[src/rtl/pll_cal_seq.sv]
// rtl/pll_cal_seq.sv - FAFC calibration sequencer: reset, SAR lock wait, settle, handover, retry/fail.
module pll_cal_seq #(
    parameter int RST_CYC   = 4,
    parameter int TMO_W     = 12,
    parameter int MAX_RETRY = 2
) (
    input  logic             ref_i,
    input  logic             arst_i,
    input  logic             cal_start_i,
    input  logic             cal_abort_i,
    input  logic             freqlock2_i,
    input  logic [TMO_W-1:0] spi_cal_tmo_i,
    input  logic [7:0]       spi_settle_i,
    output logic             fafc_narst_o,
    output logic             fafc_en_o,
    output logic             loop_en_o,
    output logic             cal_busy_o,
    output logic             cal_done_o,
    output logic             cal_fail_o,
    output logic [1:0]       retry_cnt_o,
    output logic [2:0]       state_o
);

    localparam int CW0 = (TMO_W > 8) ? TMO_W : 8;
    localparam int CW  = (CW0 > $clog2(RST_CYC + 1)) ? CW0 : $clog2(RST_CYC + 1);
    localparam logic [1:0] MAX_R = 2'(MAX_RETRY);

    typedef enum logic [2:0] {
        S_IDLE   = 3'd0,
        S_RST    = 3'd1,
        S_RUN    = 3'd2,
        S_SETTLE = 3'd3,
        S_LOCKED = 3'd4,
        S_FAIL   = 3'd5
    } state_t;

    state_t          state_q, state_d;
    logic [CW-1:0]   cnt_q, cnt_d;
    logic [1:0]      retry_q, retry_d;
    logic            fault;
    logic [CW-1:0]   rst_load, tmo_load, settle_load;

    assign rst_load    = CW'(RST_CYC);
    assign tmo_load    = CW'(spi_cal_tmo_i);
    assign settle_load = (spi_settle_i == 8'd0) ? CW'(1) : CW'(spi_settle_i);

    always_ff @(posedge ref_i or posedge arst_i) begin
        if (arst_i) begin
            state_q <= S_IDLE;
            cnt_q   <= '0;
            retry_q <= 2'd0;
        end else begin
            state_q <= state_d;
            cnt_q   <= cnt_d;
            retry_q <= retry_d;
        end
    end

    // CNT counts down to 1; a RUN count parked at 0 means "no timeout".
    always_comb begin
        state_d = state_q;
        cnt_d   = cnt_q;
        retry_d = retry_q;
        fault   = 1'b0;
        case (state_q)
            S_IDLE: ;
            S_RST: begin
                if (cnt_q <= CW'(1)) begin
                    state_d = S_RUN;
                    cnt_d   = tmo_load;
                end else begin
                    cnt_d = cnt_q - CW'(1);
                end
            end
            S_RUN: begin
                if (freqlock2_i) begin
                    state_d = S_SETTLE;
                    cnt_d   = settle_load;
                end else if (cnt_q == CW'(1)) begin
                    fault = 1'b1;
                end else if (cnt_q != '0) begin
                    cnt_d = cnt_q - CW'(1);
                end
            end
            S_SETTLE: begin
                if (!freqlock2_i) begin
                    fault = 1'b1;
                end else if (cnt_q <= CW'(1)) begin
                    state_d = S_LOCKED;
                    cnt_d   = '0;
                end else begin
                    cnt_d = cnt_q - CW'(1);
                end
            end
            S_LOCKED: fault = !freqlock2_i;
            S_FAIL: ;
            default: begin
                state_d = S_IDLE;
                cnt_d   = '0;
            end
        endcase

        if (fault) begin
            if (retry_q < MAX_R) begin
                retry_d = retry_q + 2'd1;
                state_d = S_RST;
                cnt_d   = rst_load;
            end else begin
                state_d = S_FAIL;
                cnt_d   = '0;
            end
        end
        if (cal_start_i) begin
            state_d = S_RST;
            cnt_d   = rst_load;
            retry_d = 2'd0;
        end
        if (cal_abort_i) begin
            state_d = S_IDLE;
            cnt_d   = '0;
        end
    end

    always_comb begin
        fafc_narst_o = 1'b0;
        fafc_en_o    = 1'b0;
        loop_en_o    = 1'b0;
        cal_busy_o   = 1'b0;
        cal_done_o   = 1'b0;
        cal_fail_o   = 1'b0;
        case (state_q)
            S_RST: begin
                fafc_en_o  = 1'b1;
                cal_busy_o = 1'b1;
            end
            S_RUN: begin
                fafc_narst_o = 1'b1;
                fafc_en_o    = 1'b1;
                cal_busy_o   = 1'b1;
            end
            S_SETTLE: begin
                fafc_narst_o = 1'b1;
                fafc_en_o    = 1'b1;
                loop_en_o    = 1'b1;
                cal_busy_o   = 1'b1;
            end
            S_LOCKED: begin
                fafc_narst_o = 1'b1;
                fafc_en_o    = 1'b1;
                loop_en_o    = 1'b1;
                cal_done_o   = 1'b1;
            end
            S_FAIL:  cal_fail_o = 1'b1;
            default: ;
        endcase
    end

    assign retry_cnt_o = retry_q;
    assign state_o     = state_q;

endmodule
[config.mk]
export PLATFORM = ihp-sg13g2
export DESIGN_NAME = pll_cal_seq
export DESIGN_NICKNAME = d
export VERILOG_FILES = /design/src/rtl/pll_cal_seq.sv
export SDC_FILE = /design/constraint.sdc
export NUM_CORES = 1
export LEC_CHECK = 0
export BUFFER_PORTS_ARGS = -buffer_cell sg13g2_buf_2
export CAP_MARGIN = 10
export CORE_MARGIN = 22
export CORE_UTILIZATION = 50
export DETAILED_ROUTE_END_ITERATION = 6
export PLACE_DENSITY = 0.84
export SLEW_MARGIN = 20
export SYNTH_ARGS = -nofsm -noshare
export SYNTH_HDL_FRONTEND = slang
export SYNTH_SLANG_ARGS = --single-unit
[constraint.sdc]
create_clock -name ref_i -period 1.3 [get_ports ref_i]
set_input_delay 0.325 -clock ref_i [delete_from_list [all_inputs] [get_ports ref_i]]
set_output_delay 0.325 -clock ref_i [all_outputs]
set_load 0.1 [all_outputs]
* Word-level counts from Yosys, hierarchy flattened
Index checks and enable logic that the tools add are counted.
Cells by class: $add $sub $neg 2, $lt $le $gt $ge 2, equality and inequality tests 13, muxes and demuxes 34, reductions and logical operators 14
Operators with widths (number):
- two-way mux 12 bit | 9
- one-hot mux 12 bit (4 select lines) | 1
- two-way mux 3 bit | 9
- inequality test 5 bit (second input constant) | 4
- equality test 12 x 1 -> 1 bit (second input constant) | 1
- <= comparator 12 x 1 -> 1 bit (second input constant) | 1
- inequality test 6 bit (second input constant) | 2
- one-hot mux 3 bit (4 select lines) | 1
- nonzero test 12 bit | 1
- subtractor 12 x 1 -> 12 bit (second input constant) | 1
- two-way mux 1 bit | 9
- OR reduction 3 bit | 3
- zero test 8 bit | 1
- two-way mux 8 bit | 1
- equality test 3 x 2 -> 1 bit (second input constant) | 2
- equality test 3 bit (second input constant) | 2
- two-way mux 2 bit | 3
- AND reduction 5 bit | 1
- inequality test 4 x 1 -> 1 bit (second input constant) | 1
- AND reduction 4 bit | 1
- nonzero test 2 bit | 2
- OR reduction 4 bit | 1
- equality test 3 x 1 -> 1 bit (second input constant) | 1
- zero test 3 bit | 1
- 6 further kinds | 6
Word-level totals: flip-flop bits (word level) 17, bits of input ports 25, output and inout port bits 11

* Depth between registers and ports, before layout
Gate-level depths: netlist of run 1.
word-level depth 8, gate-level depth with buffers 9

* Worst setup path after synthesis of run 1
No wires, ideal clock.
path kind reg2out, from reg state_q[1] (netlist: state_o[1]), to out fafc_en_o, arrival time 1.428 ns, setup slack -0.453 ns, cell stages (with the launch flop) 4, path buffers 1, path through dfrbpq_1 buf_4 nor2_1 xnor2_1
On the way: word-level cells in the longest chain between the ends 3, elaborated cells between the ends (all ways) 6, classes of those cells eq/ne: 4; mux: 1; reduce/logical: 1
Ends and longest elaborated chain:
- start, declared | RTL line 37 | state_t state_q, state_d;
- start signal, assigned | RTL line 53 | state_q <= state_d;
- equality test 3 x 2 -> 1 bit (tied with other cells) | RTL line 131 | case (state_q)
- OR reduction 4 bit (no source line) (*)
- two-way mux 1 bit (*) | RTL line 131
- end, declared | RTL line 15 | output logic fafc_en_o,
Every way passes the cells marked *; elsewhere a longest branch is shown, timed or not.

* Worst setup path in the final report of run 1
from reg cnt_q[1], to reg cnt_q[8]
On the way: word-level cells in the longest chain between the ends 8, elaborated cells between the ends (all ways) 22, classes of those cells add/sub: 1; order compare: 1; eq/ne: 5; mux: 13; reduce/logical: 2
Ends and longest elaborated chain:
- start, declared | RTL line 38 | logic [CW-1:0] cnt_q, cnt_d;
- start signal, assigned | RTL line 54 | cnt_q <= cnt_d;
- subtractor 12 x 1 -> 12 bit | RTL line 72, 82, 92
- two-way mux 12 bit | RTL line 81 | end else if (cnt_q != '0) begin
- two-way mux 12 bit | RTL line 79 | end else if (cnt_q == CW'(1)) begin
- two-way mux 12 bit | RTL line 76 | if (freqlock2_i) begin
- one-hot mux 12 bit (4 select lines) | RTL line 65 | case (state_q)
- two-way mux 12 bit | RTL line 103 | if (fault) begin
- two-way mux 12 bit | RTL line 113 | if (cal_start_i) begin
- two-way mux 12 bit | RTL line 118 | if (cal_abort_i) begin
Parallel ways exist; a longest one is shown, timed or not. The select of a mux whose other input is x is not followed. A chain may end at the register's enable or synchronous reset.

==> results of run 1 <==
==> registers in the layout (all words and copies together) (netlist names) <==
register     flops
retry_cnt_o      2
state_o          3
cnt_q           12
==> cells in the final DEF, fill, tap and decap left out, types with 4 or more instances in the layout <==
cell      instances
nand2b_1          5
dfrbpq_1          8
a221oi_1          8
and2_1            8
o21ai_1          24
buf_2            46
buf_1            43
a21oi_2           5
nor4_2            4
a22oi_1           5
dfrbpq_2          9
nor3_1            5
a21oi_1           4
nand3_1          16
buf_4             9
inv_1             6
nor2_1           13
buf_8             5
nand2_1          11
==> final timing paths <==
kind / from / endpoint / slack, ns / cells past startpoint
setup / recovery: cnt_q[1]$_DFFE_PP0P_ / cnt_q[8]$_DFFE_PP0P_ / -0.002 / 9
hold / removal: spi_cal_tmo_i[11] / cnt_q[11]$_DFFE_PP0P_ / 0.31 / 3
setup reg to reg: cnt_q[1]$_DFFE_PP0P_ / cnt_q[8]$_DFFE_PP0P_ / -0.002 / 9
hold reg to reg: cnt_q[7]$_DFFE_PP0P_ / cnt_q[7]$_DFFE_PP0P_ / 0.31 / 2
max in group asynchronous: arst_i / cnt_q[7]$_DFFE_PP0P_ / 0.64 / 3
min in group asynchronous: arst_i / cnt_q[9]$_DFFE_PP0P_ / 0.36 / 2
==> power by group through the flow <==
stage | registers [mW] | clock network, mW | logic, mW
after floorplan | 0.771 | 0 | 0.282
after global placement | 0.754 | 0 | 0.449
after detailed placement | 0.754 | 0 | 0.453
after CTS | 0.748 | 0.287 | 0.475
after global routing | 0.752 | 0.311 | 0.562
final | 0.751 | 0.282 | 0.524
==> critical path, stage by stage (launching register included) <==
cell and delay (ns):
dfrbpq_2 0.20, buf_1 0.08, nor3_2 0.10, nand4_1 0.15, a221oi_1 0.16, buf_2 0.15, buf_2 0.12, nor3_1 0.06
nor2_1 0.09, o21ai_1 0.08
==> area by class of cell <==
class	count	area [sq um]	area share (%)
Clock buffer	5	72.58	2.128
Inverter	6	38.10	1.117
Multi-Input combinational cell	144	1530	44.84
Clock inverter	3	16.33	0.4787
Sequential cell	17	849.1	24.89
Timing Repair Buffer	98	905.4	26.54
==> per-stage QoR <==
stage / area, sq um / instances / util, % / setup WS [ns] / hold WS (ns)
after detailed placement: 3097 / 252 / 64.95 / -0.01085 / 0.3041
after CTS: 3277 / 267 / 68.72 / -0.008898 / 0.3006
after global routing: 3411 / 273 / 71.54 / -0.05569 / 0.2927
after floorplan: 2498 / 175 / - / -0.2103 / 0.2758
after global placement: 3097 / 252 / 64.95 / 0.002886 / 0.2992
final: 3411 / 273 / 71.54 / -0.001646 / 0.3076
==> repair_timing <==
item                       in CTS  in global routing
setup buffers                   7                  6
resized for setup               8                 25
setup endpoints to repair       6                 16
hold endpoints to repair        0                  0
pin swaps                       6                 16
==> logic make-up (layout without fill, tap and decap cells) <==
kind of cell,after synthesis,after routing,synth area share (%)
buffers and inverters,14,112,6.897
AND/OR/NAND/NOR,91,91,35.51
flip-flops,17,17,33.68
multiplexers,2,2,1.467
XOR/XNOR,3,3,1.761
AO/OA/AOI/OAI,48,48,20.68
==> metal layers <==
metal   vias to the layer above  part of all wire (%)
Metal5                        -                     0
Metal2                      781                    51
Metal3                      101                    40
Metal1                      851                     -
Metal4                        0                   8.6
==> results.toml, run 1 <==
[outcome]
status = "finished with violations"
violations = "negative setup slack"

[sta]
min_period_ns = 1.302
clock_skew_ns = 0.007837
maxSlewViolCount = 0
tightest_slew_ns = 0.2366
slew-limit-headroom_pct = 90.56
hold_viol_final = 0
fin_ws_ns = -0.001646
finalCritPeriodShare_pct = 100.1
finalSetupViolCount = 1
setup_tns_ns = -0.001646
rsz0062_at_grt = "true"
max_freq_mhz = 768.3
drv_fanout = 0

[detailed_routing]
via_per_inst = 6.348
totalWireLength_microns = 6698
drtIter0Drc = 141
drc_errors = 0
dr.pass1.iters = 4
routed-wl-metal4_microns = 575
ant_nets = 0
wl_metal3_microns = 2695
wl_metal2_microns = 3427
vias = 1733
wl_per_cell_microns = 24.53

[yosys]
yosysTopAreaCellShare_pct = 33.68
netlist_area_sq_um = 2473
synth.distinct_cells = 30
syn-num-nets = 200
postSynthAreaPerCell_sq_um = 14.13
netlist_top_cells_area = "dfrbpq_1, o21ai_1, nand3_1"
yosysTopAreaCell = "dfrbpq_1"
synthFlopType = "dfrbpq_1"
yosys.cell_count.top_type = "o21ai_1"
ys_seq_elements = 17
synth_top_cells_by_count = "o21ai_1, dfrbpq_1, nand3_1, nor2_1, nand2_1"
synth_seq_area_share_pct = 33.68
netlist_instances = 175
yosys_warnings = 1

[global_routing]
use_metal3_pct = 10.68
grt.busiest_layer = "Metal2"
overflow = 0
track_usage_pct = 7.148
grt_pass1_wl_microns = 9957
grt_max_degree = 9
use_metal4_pct = 0.03821
grt_pass1_vias = 1623
use_metal2_pct = 18.99
antenna_found_initial = 0

[floorplan]
io_pins = 36
dieArea_sq_um = 13070
start_util_pct = 51.86
die_h_microns = 114.3
taps = 0
die_w_microns = 114.3
fp.coreArea_sq_um = 4768
rows = 18

[clock_network]
htree_levels = 2
ctsHoldBuffers = 0
cts_made_buffers = 5
clockBufferDepth = 2
path_clk_slew_ns = 0.04
cts_tree = "built"
worstSkewPairLatency_ns = 0.19
cts_root_buf = "buf_4"
cts.sinks = 17

[final_layout]
drive_gt1_share_pct = 34.43
syn_to_final_growth_pct = 37.93
layout.nets = 297
fillers = 220
num_antenna_cells = 0

[worst_hold_path]
hp-class = "in2reg"

[pwr]
power_density_nw_per_um2 = 456.5
pwr-share-clk_pct = 18.1
switching_share_pct = 28.82
ir_drop_mv = 4.779
p_leak_nw = 111.1
power_switching_mw = 0.4487
p_total_mw = 1.557
intPower_mw = 1.108
seqPwrFrac_pct = 48.2
combPwrFrac_pct = 33.7

[critical_path]
cp.required_ns = 1.37
cp_max_fo = 7
worst_setup_path_start_kind = "flop"
worstSetupPathType = "reg2reg"
cp-end-kind = "flop"
cp.arrival_ns = 1.37

[placed_design]
io_buffers = 35
gp_congestion = 0.5056
dp.final_hpwl_microns = 4943

[job]
drv_cap = 0
No activity file was read; power rests on OpenSTA's default activity.
==> inputs of run 2 (changes only) <==
==> constraint.sdc (replaced) <==
create_clock -name ref_i -period 1.3 [get_ports ref_i]
set_input_delay 0.195 -clock ref_i [delete_from_list [all_inputs] [get_ports ref_i]]
set_output_delay 0.195 -clock ref_i [all_outputs]
set_load 0.1 [all_outputs]
==> run 2 against run 1 <==
  * The flow still finishes with violations (negative setup slack)
  * Clock skew is 0.0010 ns lower
  * Fmax is 2.2% lower
  * Global-route usage shrank 0.19 points
  * Critical endpoint is now cnt_q[5]$_DFFE_PP0P_
  * Highest routed layer unchanged
  * Flip-flop and latch count stayed put
  * Total power increased by 0.65%
  * Critical path type unchanged
  * Combinational power rose by 2%
  * Sequential power about the same
  * Critical path depth is the same
  * Largest cell class unchanged
  * Worst setup slack got worse by 0.030 ns
  * Cell count shrank 1.1%
  * Non-clock buffer count down 3
==> results.toml, run 2 (synthesis results as in run 1) <==
[sta]
drv_fanout = 0
maxSlewViolCount = 0
finalCritPeriodShare_pct = 102.4
clock_skew_ns = 0.006832
tightest_slew_ns = 0.2193
rsz0062_at_grt = "true"
finalSetupViolCount = 7
holdWs_ns = 0.1817
fin_ws_ns = -0.03146
slew-limit-headroom_pct = 91.25
max_freq_mhz = 751.1
min_period_ns = 1.331
hold_viol_final = 0

[clock_network]
htree_levels = 2
cts.sinks = 17
path_clk_slew_ns = 0.04
clockBufferDepth = 2
cts_tree = "built"
worstSkewPairLatency_ns = 0.19
ctsHoldBuffers = 0
cts_root_buf = "buf_4"
cts_made_buffers = 5

[worst_hold_path]
hp-class = "in2reg"
min-delay-start = "cal_start_i"
holdPathStages = 2
holdPathEnd = "retry_cnt_o[1]$_DFFE_PP0P_"

[detailed_routing]
top_layer_used = "Metal4"
routed-wl-metal4_microns = 398
dr.pass1.iters = 4
wl_metal2_microns = 3629
wl_per_cell_microns = 25.32
via_per_inst = 6.178
drtIter0Drc = 144
wl_metal3_microns = 2809
vias = 1668
totalWireLength_microns = 6836
ant_nets = 0
drc_errors = 0

[outcome]
violations = "negative setup slack"
status = "finished with violations"

[floorplan]
fp.coreArea_sq_um = 4768
die_h_microns = 114.3
taps = 0
dieArea_sq_um = 13070
rows = 18
io_pins = 36
die_w_microns = 114.3
start_util_pct = 51.86

[global_routing]
antenna_found_initial = 0
grt_max_degree = 9
grt_pass1_vias = 1591
track_usage_pct = 6.959
grt_pass1_wl_microns = 9864
overflow = 0

[final_layout]
largest_register_ffs = 12
num_antenna_cells = 0
final_common_cell = "buf_2"
finalNonFillerCells = 270
layout.nets = 294
layout_common_cells = "buf_2, buf_1, o21ai_1, nand3_1, nor2_1"
top_register = "cnt_q"
fillers = 239
drive_gt1_share_pct = 32.96
syn_to_final_growth_pct = 37.64

[critical_path]
cp.arrival_ns = 1.39
cp.required_ns = 1.36
r2r_end = "cnt_q[5]$_DFFE_PP0P_"
cp-startpoint = "cnt_q[5]$_DFFE_PP0P_"
cp_max_fo = 6
rr_worst_depth = 9
worstSetupPathType = "reg2reg"
reg2reg_slack_ns = -0.03
cp-end-kind = "flop"
r2r-start = "cnt_q[5]$_DFFE_PP0P_"
worst_setup_path_start_kind = "flop"

[placed_design]
dp.final_hpwl_microns = 4927
place_ws_ns = -0.1434
place_inst = 245
io_buffers = 35
gp_congestion = 0.5022

[pwr]
p_leak_nw = 108.8
p_total_mw = 1.567
power_density_nw_per_um2 = 460.4
ir_drop_mv = 4.961

[job]
drv_cap = 0
[run 2: cell types whose count changed in the layout (fill, tap and decap cells not counted), sizes merged]
cell / change
buf: -3
[run 2: through the flow]
| step | setup TNS [ns] | utilization (%) | area (sq um) |
|---|---|---|---|
| after floorplan | -0.4039 | - | 2508 |
| after global routing | -1.016 | 71.39 | 3404 |
| after CTS | 0 | 66.63 | 3177 |
| after detailed placement | -1.509 | 63.58 | 3032 |
| after global placement | -1.498 | 63.58 | 3032 |
| final | -0.1220 | 71.39 | 3404 |
[run 2: power breakdown]
part	internal [mW]	switching [mW]
registers	0.736	0.0146
logic	0.228	0.307
clock network	0.148	0.133
total	1.11	0.455
[run 2: area by class of cell]
type	count	area (sq um)	area share, %
multi-input combinational	144	1526	44.83
timing repair buffer	95	910.8	26.76
sequential	17	843.7	24.79
clock buffer	5	72.58	2.132
inverter	6	34.47	1.013
clock inverter	3	16.33	0.4797
[run 2: how the worst max path moves through the flow]
stage	to	slack (ns)	depth (start not counted)
final	cnt_q[5]$_DFFE_PP0P_	-0.03	9
after global routing	cnt_q[5]$_DFFE_PP0P_	-0.11	8
after CTS	cnt_q[10]$_DFFE_PP0P_	0.005	8
after detailed placement	cnt_q[4]$_DFFE_PP0P_	-0.14	7
after global placement	cnt_q[4]$_DFFE_PP0P_	-0.15	7
after floorplan	fafc_en_o	-0.08	3
[run 2: worst max-delay path: stages, from the launching register on]
cell      delay [ns]
dfrbpq_1        0.19
nor4_2          0.16
buf_2           0.14
nand3_1         0.16
a21oi_2         0.18
buf_8           0.12
buf_8           0.07
o21ai_1         0.07
nand3_1         0.06
o21ai_1         0.06
[run 2: what timing repair did]
action,4_1_cts,5_1_grt
gates resized for setup,5,22
setup buffers,5,12
pin swaps,3,18
setup endpoints to repair,16,16
hold endpoints to repair,0,0
[run 2: routing by layer]
metal   up-vias  global-route usage [%]
Metal5        -                       0
Metal4        0                  0.1528
Metal3       64                   10.68
Metal2      758                   18.00
Metal1      846                       -
==> inputs of run 3 (changes only) <==
CORE_UTILIZATION = 45   (was 50)
PLACE_DENSITY = 0.77   (was 0.84)
==> run 3 against run 2 <==
  * The flow still finishes with violations (negative setup slack)
  * Combinational power fell by 8.4%
  * Critical path depth is 1 lower
  * Fmax shrank 0.56%
  * Die area grew 6.8%
  * Cell count decreased by 0.37%
  * Core utilization fell by 8.6 points
  * Clock skew rose by 0.0012 ns
  * Total power down 2.4%
  * Worst setup slack lost 0.0075 ns
  * First-iteration DRC count increased by 53%
  * Register-to-register slack about the same
  * Wire length down 0.34%
  * Critical path type unchanged
  * Highest routed layer unchanged
==> results.toml, run 3 (synthesis results as in run 1) <==
[outcome]
status = "finished with violations"
violations = "negative setup slack"

[critical_path]
cp.required_ns = 1.37
cp-end-kind = "flop"
worst_setup_path_start_kind = "flop"
path_delay_family = "simple AND/OR/NAND/NOR gates"
crit_path_cell_trace = "nor4_2 > buf_2 > buf_2 > and3_2 > o21ai_1 > and2_1 > a221oi_1 > o21ai_1"
cpPeakStageDelay_ns = 0.21
cp_max_fo = 6
worstSetupPathType = "reg2reg"
cp.buffers_inverters = 2
slowest_stage = "dfrbpq_1"
cp.arrival_ns = 1.40
reg2reg_slack_ns = -0.04

[sta]
drv_fanout = 0
maxSlewViolCount = 0
finalCritPeriodShare_pct = 103.0
finalSetupViolCount = 11
clock_skew_ns = 0.008014
min_period_ns = 1.339
rsz0062_at_grt = "true"
max_freq_mhz = 746.8
fin_ws_ns = -0.03901
tightest_slew_ns = 0.3115
hold_viol_final = 0
slew-limit-headroom_pct = 87.58

[clock_network]
cts_root_buf = "buf_4"
path_clk_slew_ns = 0.04
cts.sinks = 17
worstSkewPairLatency_ns = 0.19
htree_levels = 2
clockBufferDepth = 2
cts_tree = "built"
cts_made_buffers = 5

[detailed_routing]
wl_per_cell_microns = 25.33
totalWireLength_microns = 6813
vias = 1672
dr.pass1.iters = 4
drtIter0Drc = 221
ant_nets = 0
via_per_inst = 6.216
drc_errors = 0

[global_routing]
grt_pass1_wl_microns = 10040
overflow = 0
track_usage_pct = 6.565
grt_pass1_vias = 1615
antenna_found_initial = 0
grt_max_degree = 9

[pwr]
power_density_nw_per_um2 = 458.8
ir_drop_mv = 5.149
p_total_mw = 1.530
p_leak_nw = 144.6

[placed_design]
place_ws_ns = -0.04225
gp_congestion = 0.5384
dp.final_hpwl_microns = 5032
io_buffers = 35
place_inst = 246

[worst_hold_path]
hp-class = "in2reg"

[floorplan]
start_util_pct = 46.58
io_pins = 36
die_w_microns = 118.1
fp.coreArea_sq_um = 5309
taps = 0
dieArea_sq_um = 13950
rows = 19
die_h_microns = 118.1

[final_layout]
regArea_sq_um = 845.5
largest_register_ffs = 12
fillers = 292
syn_to_final_growth_pct = 34.85
drive_gt1_share_pct = 31.23
layout_common_cells = "buf_2, buf_1, o21ai_1, nand3_1"
finalNonFillerCells = 269
layout.nets = 293
multiInputGateArea_sq_um = 1524
top_register = "cnt_q"
num_antenna_cells = 0

[job]
drv_cap = 0
-- run 3: cell count changes in the layout (fill, tap and decap cells not counted) --
cell and delta:
buf_8 -4, nor3_2 +1, nor3_1 -1, buf_4 +1, a21oi_1 +1, buf_2 -2
nand2_1 +1, nand2_2 -1, buf_1 +4, a21oi_2 -1, dfrbpq_2 +1, dfrbpq_1 -1
-- run 3: worst paths after layout --
path,start,end,cells after the start
min reg2reg,cnt_q[7]$_DFFE_PP0P_,cnt_q[7]$_DFFE_PP0P_,2
max,cnt_q[6]$_DFFE_PP0P_,cnt_q[5]$_DFFE_PP0P_,8
min,cal_start_i,retry_cnt_o[0]$_DFFE_PP0P_,2
max reg2reg,cnt_q[6]$_DFFE_PP0P_,cnt_q[5]$_DFFE_PP0P_,8
max in group asynchronous,arst_i,retry_cnt_o[0]$_DFFE_PP0P_,3
min in group asynchronous,arst_i,retry_cnt_o[1]$_DFFE_PP0P_,2
-- run 3: final cells by class --
type | instances | share of cell area (%)
clock inverter | 3 | 0.4897
clock buffer | 5 | 2.176
multi-input combinational | 144 | 45.70
timing repair buffer | 94 | 25.24
sequential | 17 | 25.35
inverter | 6 | 1.034
-- run 3: metrics by stage --
stage                     instance area (sq um)  hold WS (ns)  utilization, %  TNS [ns]
after floorplan                            2508        0.2509               -   -0.4039
after global placement                     3028        0.2988           57.04   -0.4931
after detailed placement                   3028        0.3049           57.04   -0.2006
after CTS                                  3192        0.1619           60.12         0
after global routing                       3335        0.1609           62.82    -1.658
final                                      3335        0.1724           62.82   -0.2191
-- run 3: power by group --
| group | switching, mW | internal (mW) |
|---|---|---|
| sequential | 0.0155 | 0.736 |
| combinational | 0.294 | 0.196 |
| clock | 0.139 | 0.148 |
-- run 3: routing by layer --
metal   vias to the layer above  global-route usage [%]  wire (microns)  part of all wire (%)
Metal2                      741                   16.90            3405                    50
Metal3                       85                   9.949            2866                    42
Metal4                        0                  0.3448             541                   7.9
Metal5                        -                       0               0                     0
Metal1                      846                       -               -                     -
-- run 3: what timing repair did --
action	4_1_cts	5_1_grt
resized for setup	3	19
pin swaps	6	23
setup buffers	8	8
setup endpoints to repair	11	18
hold buffers	0	0
endpoints found under the hold margin	0	0
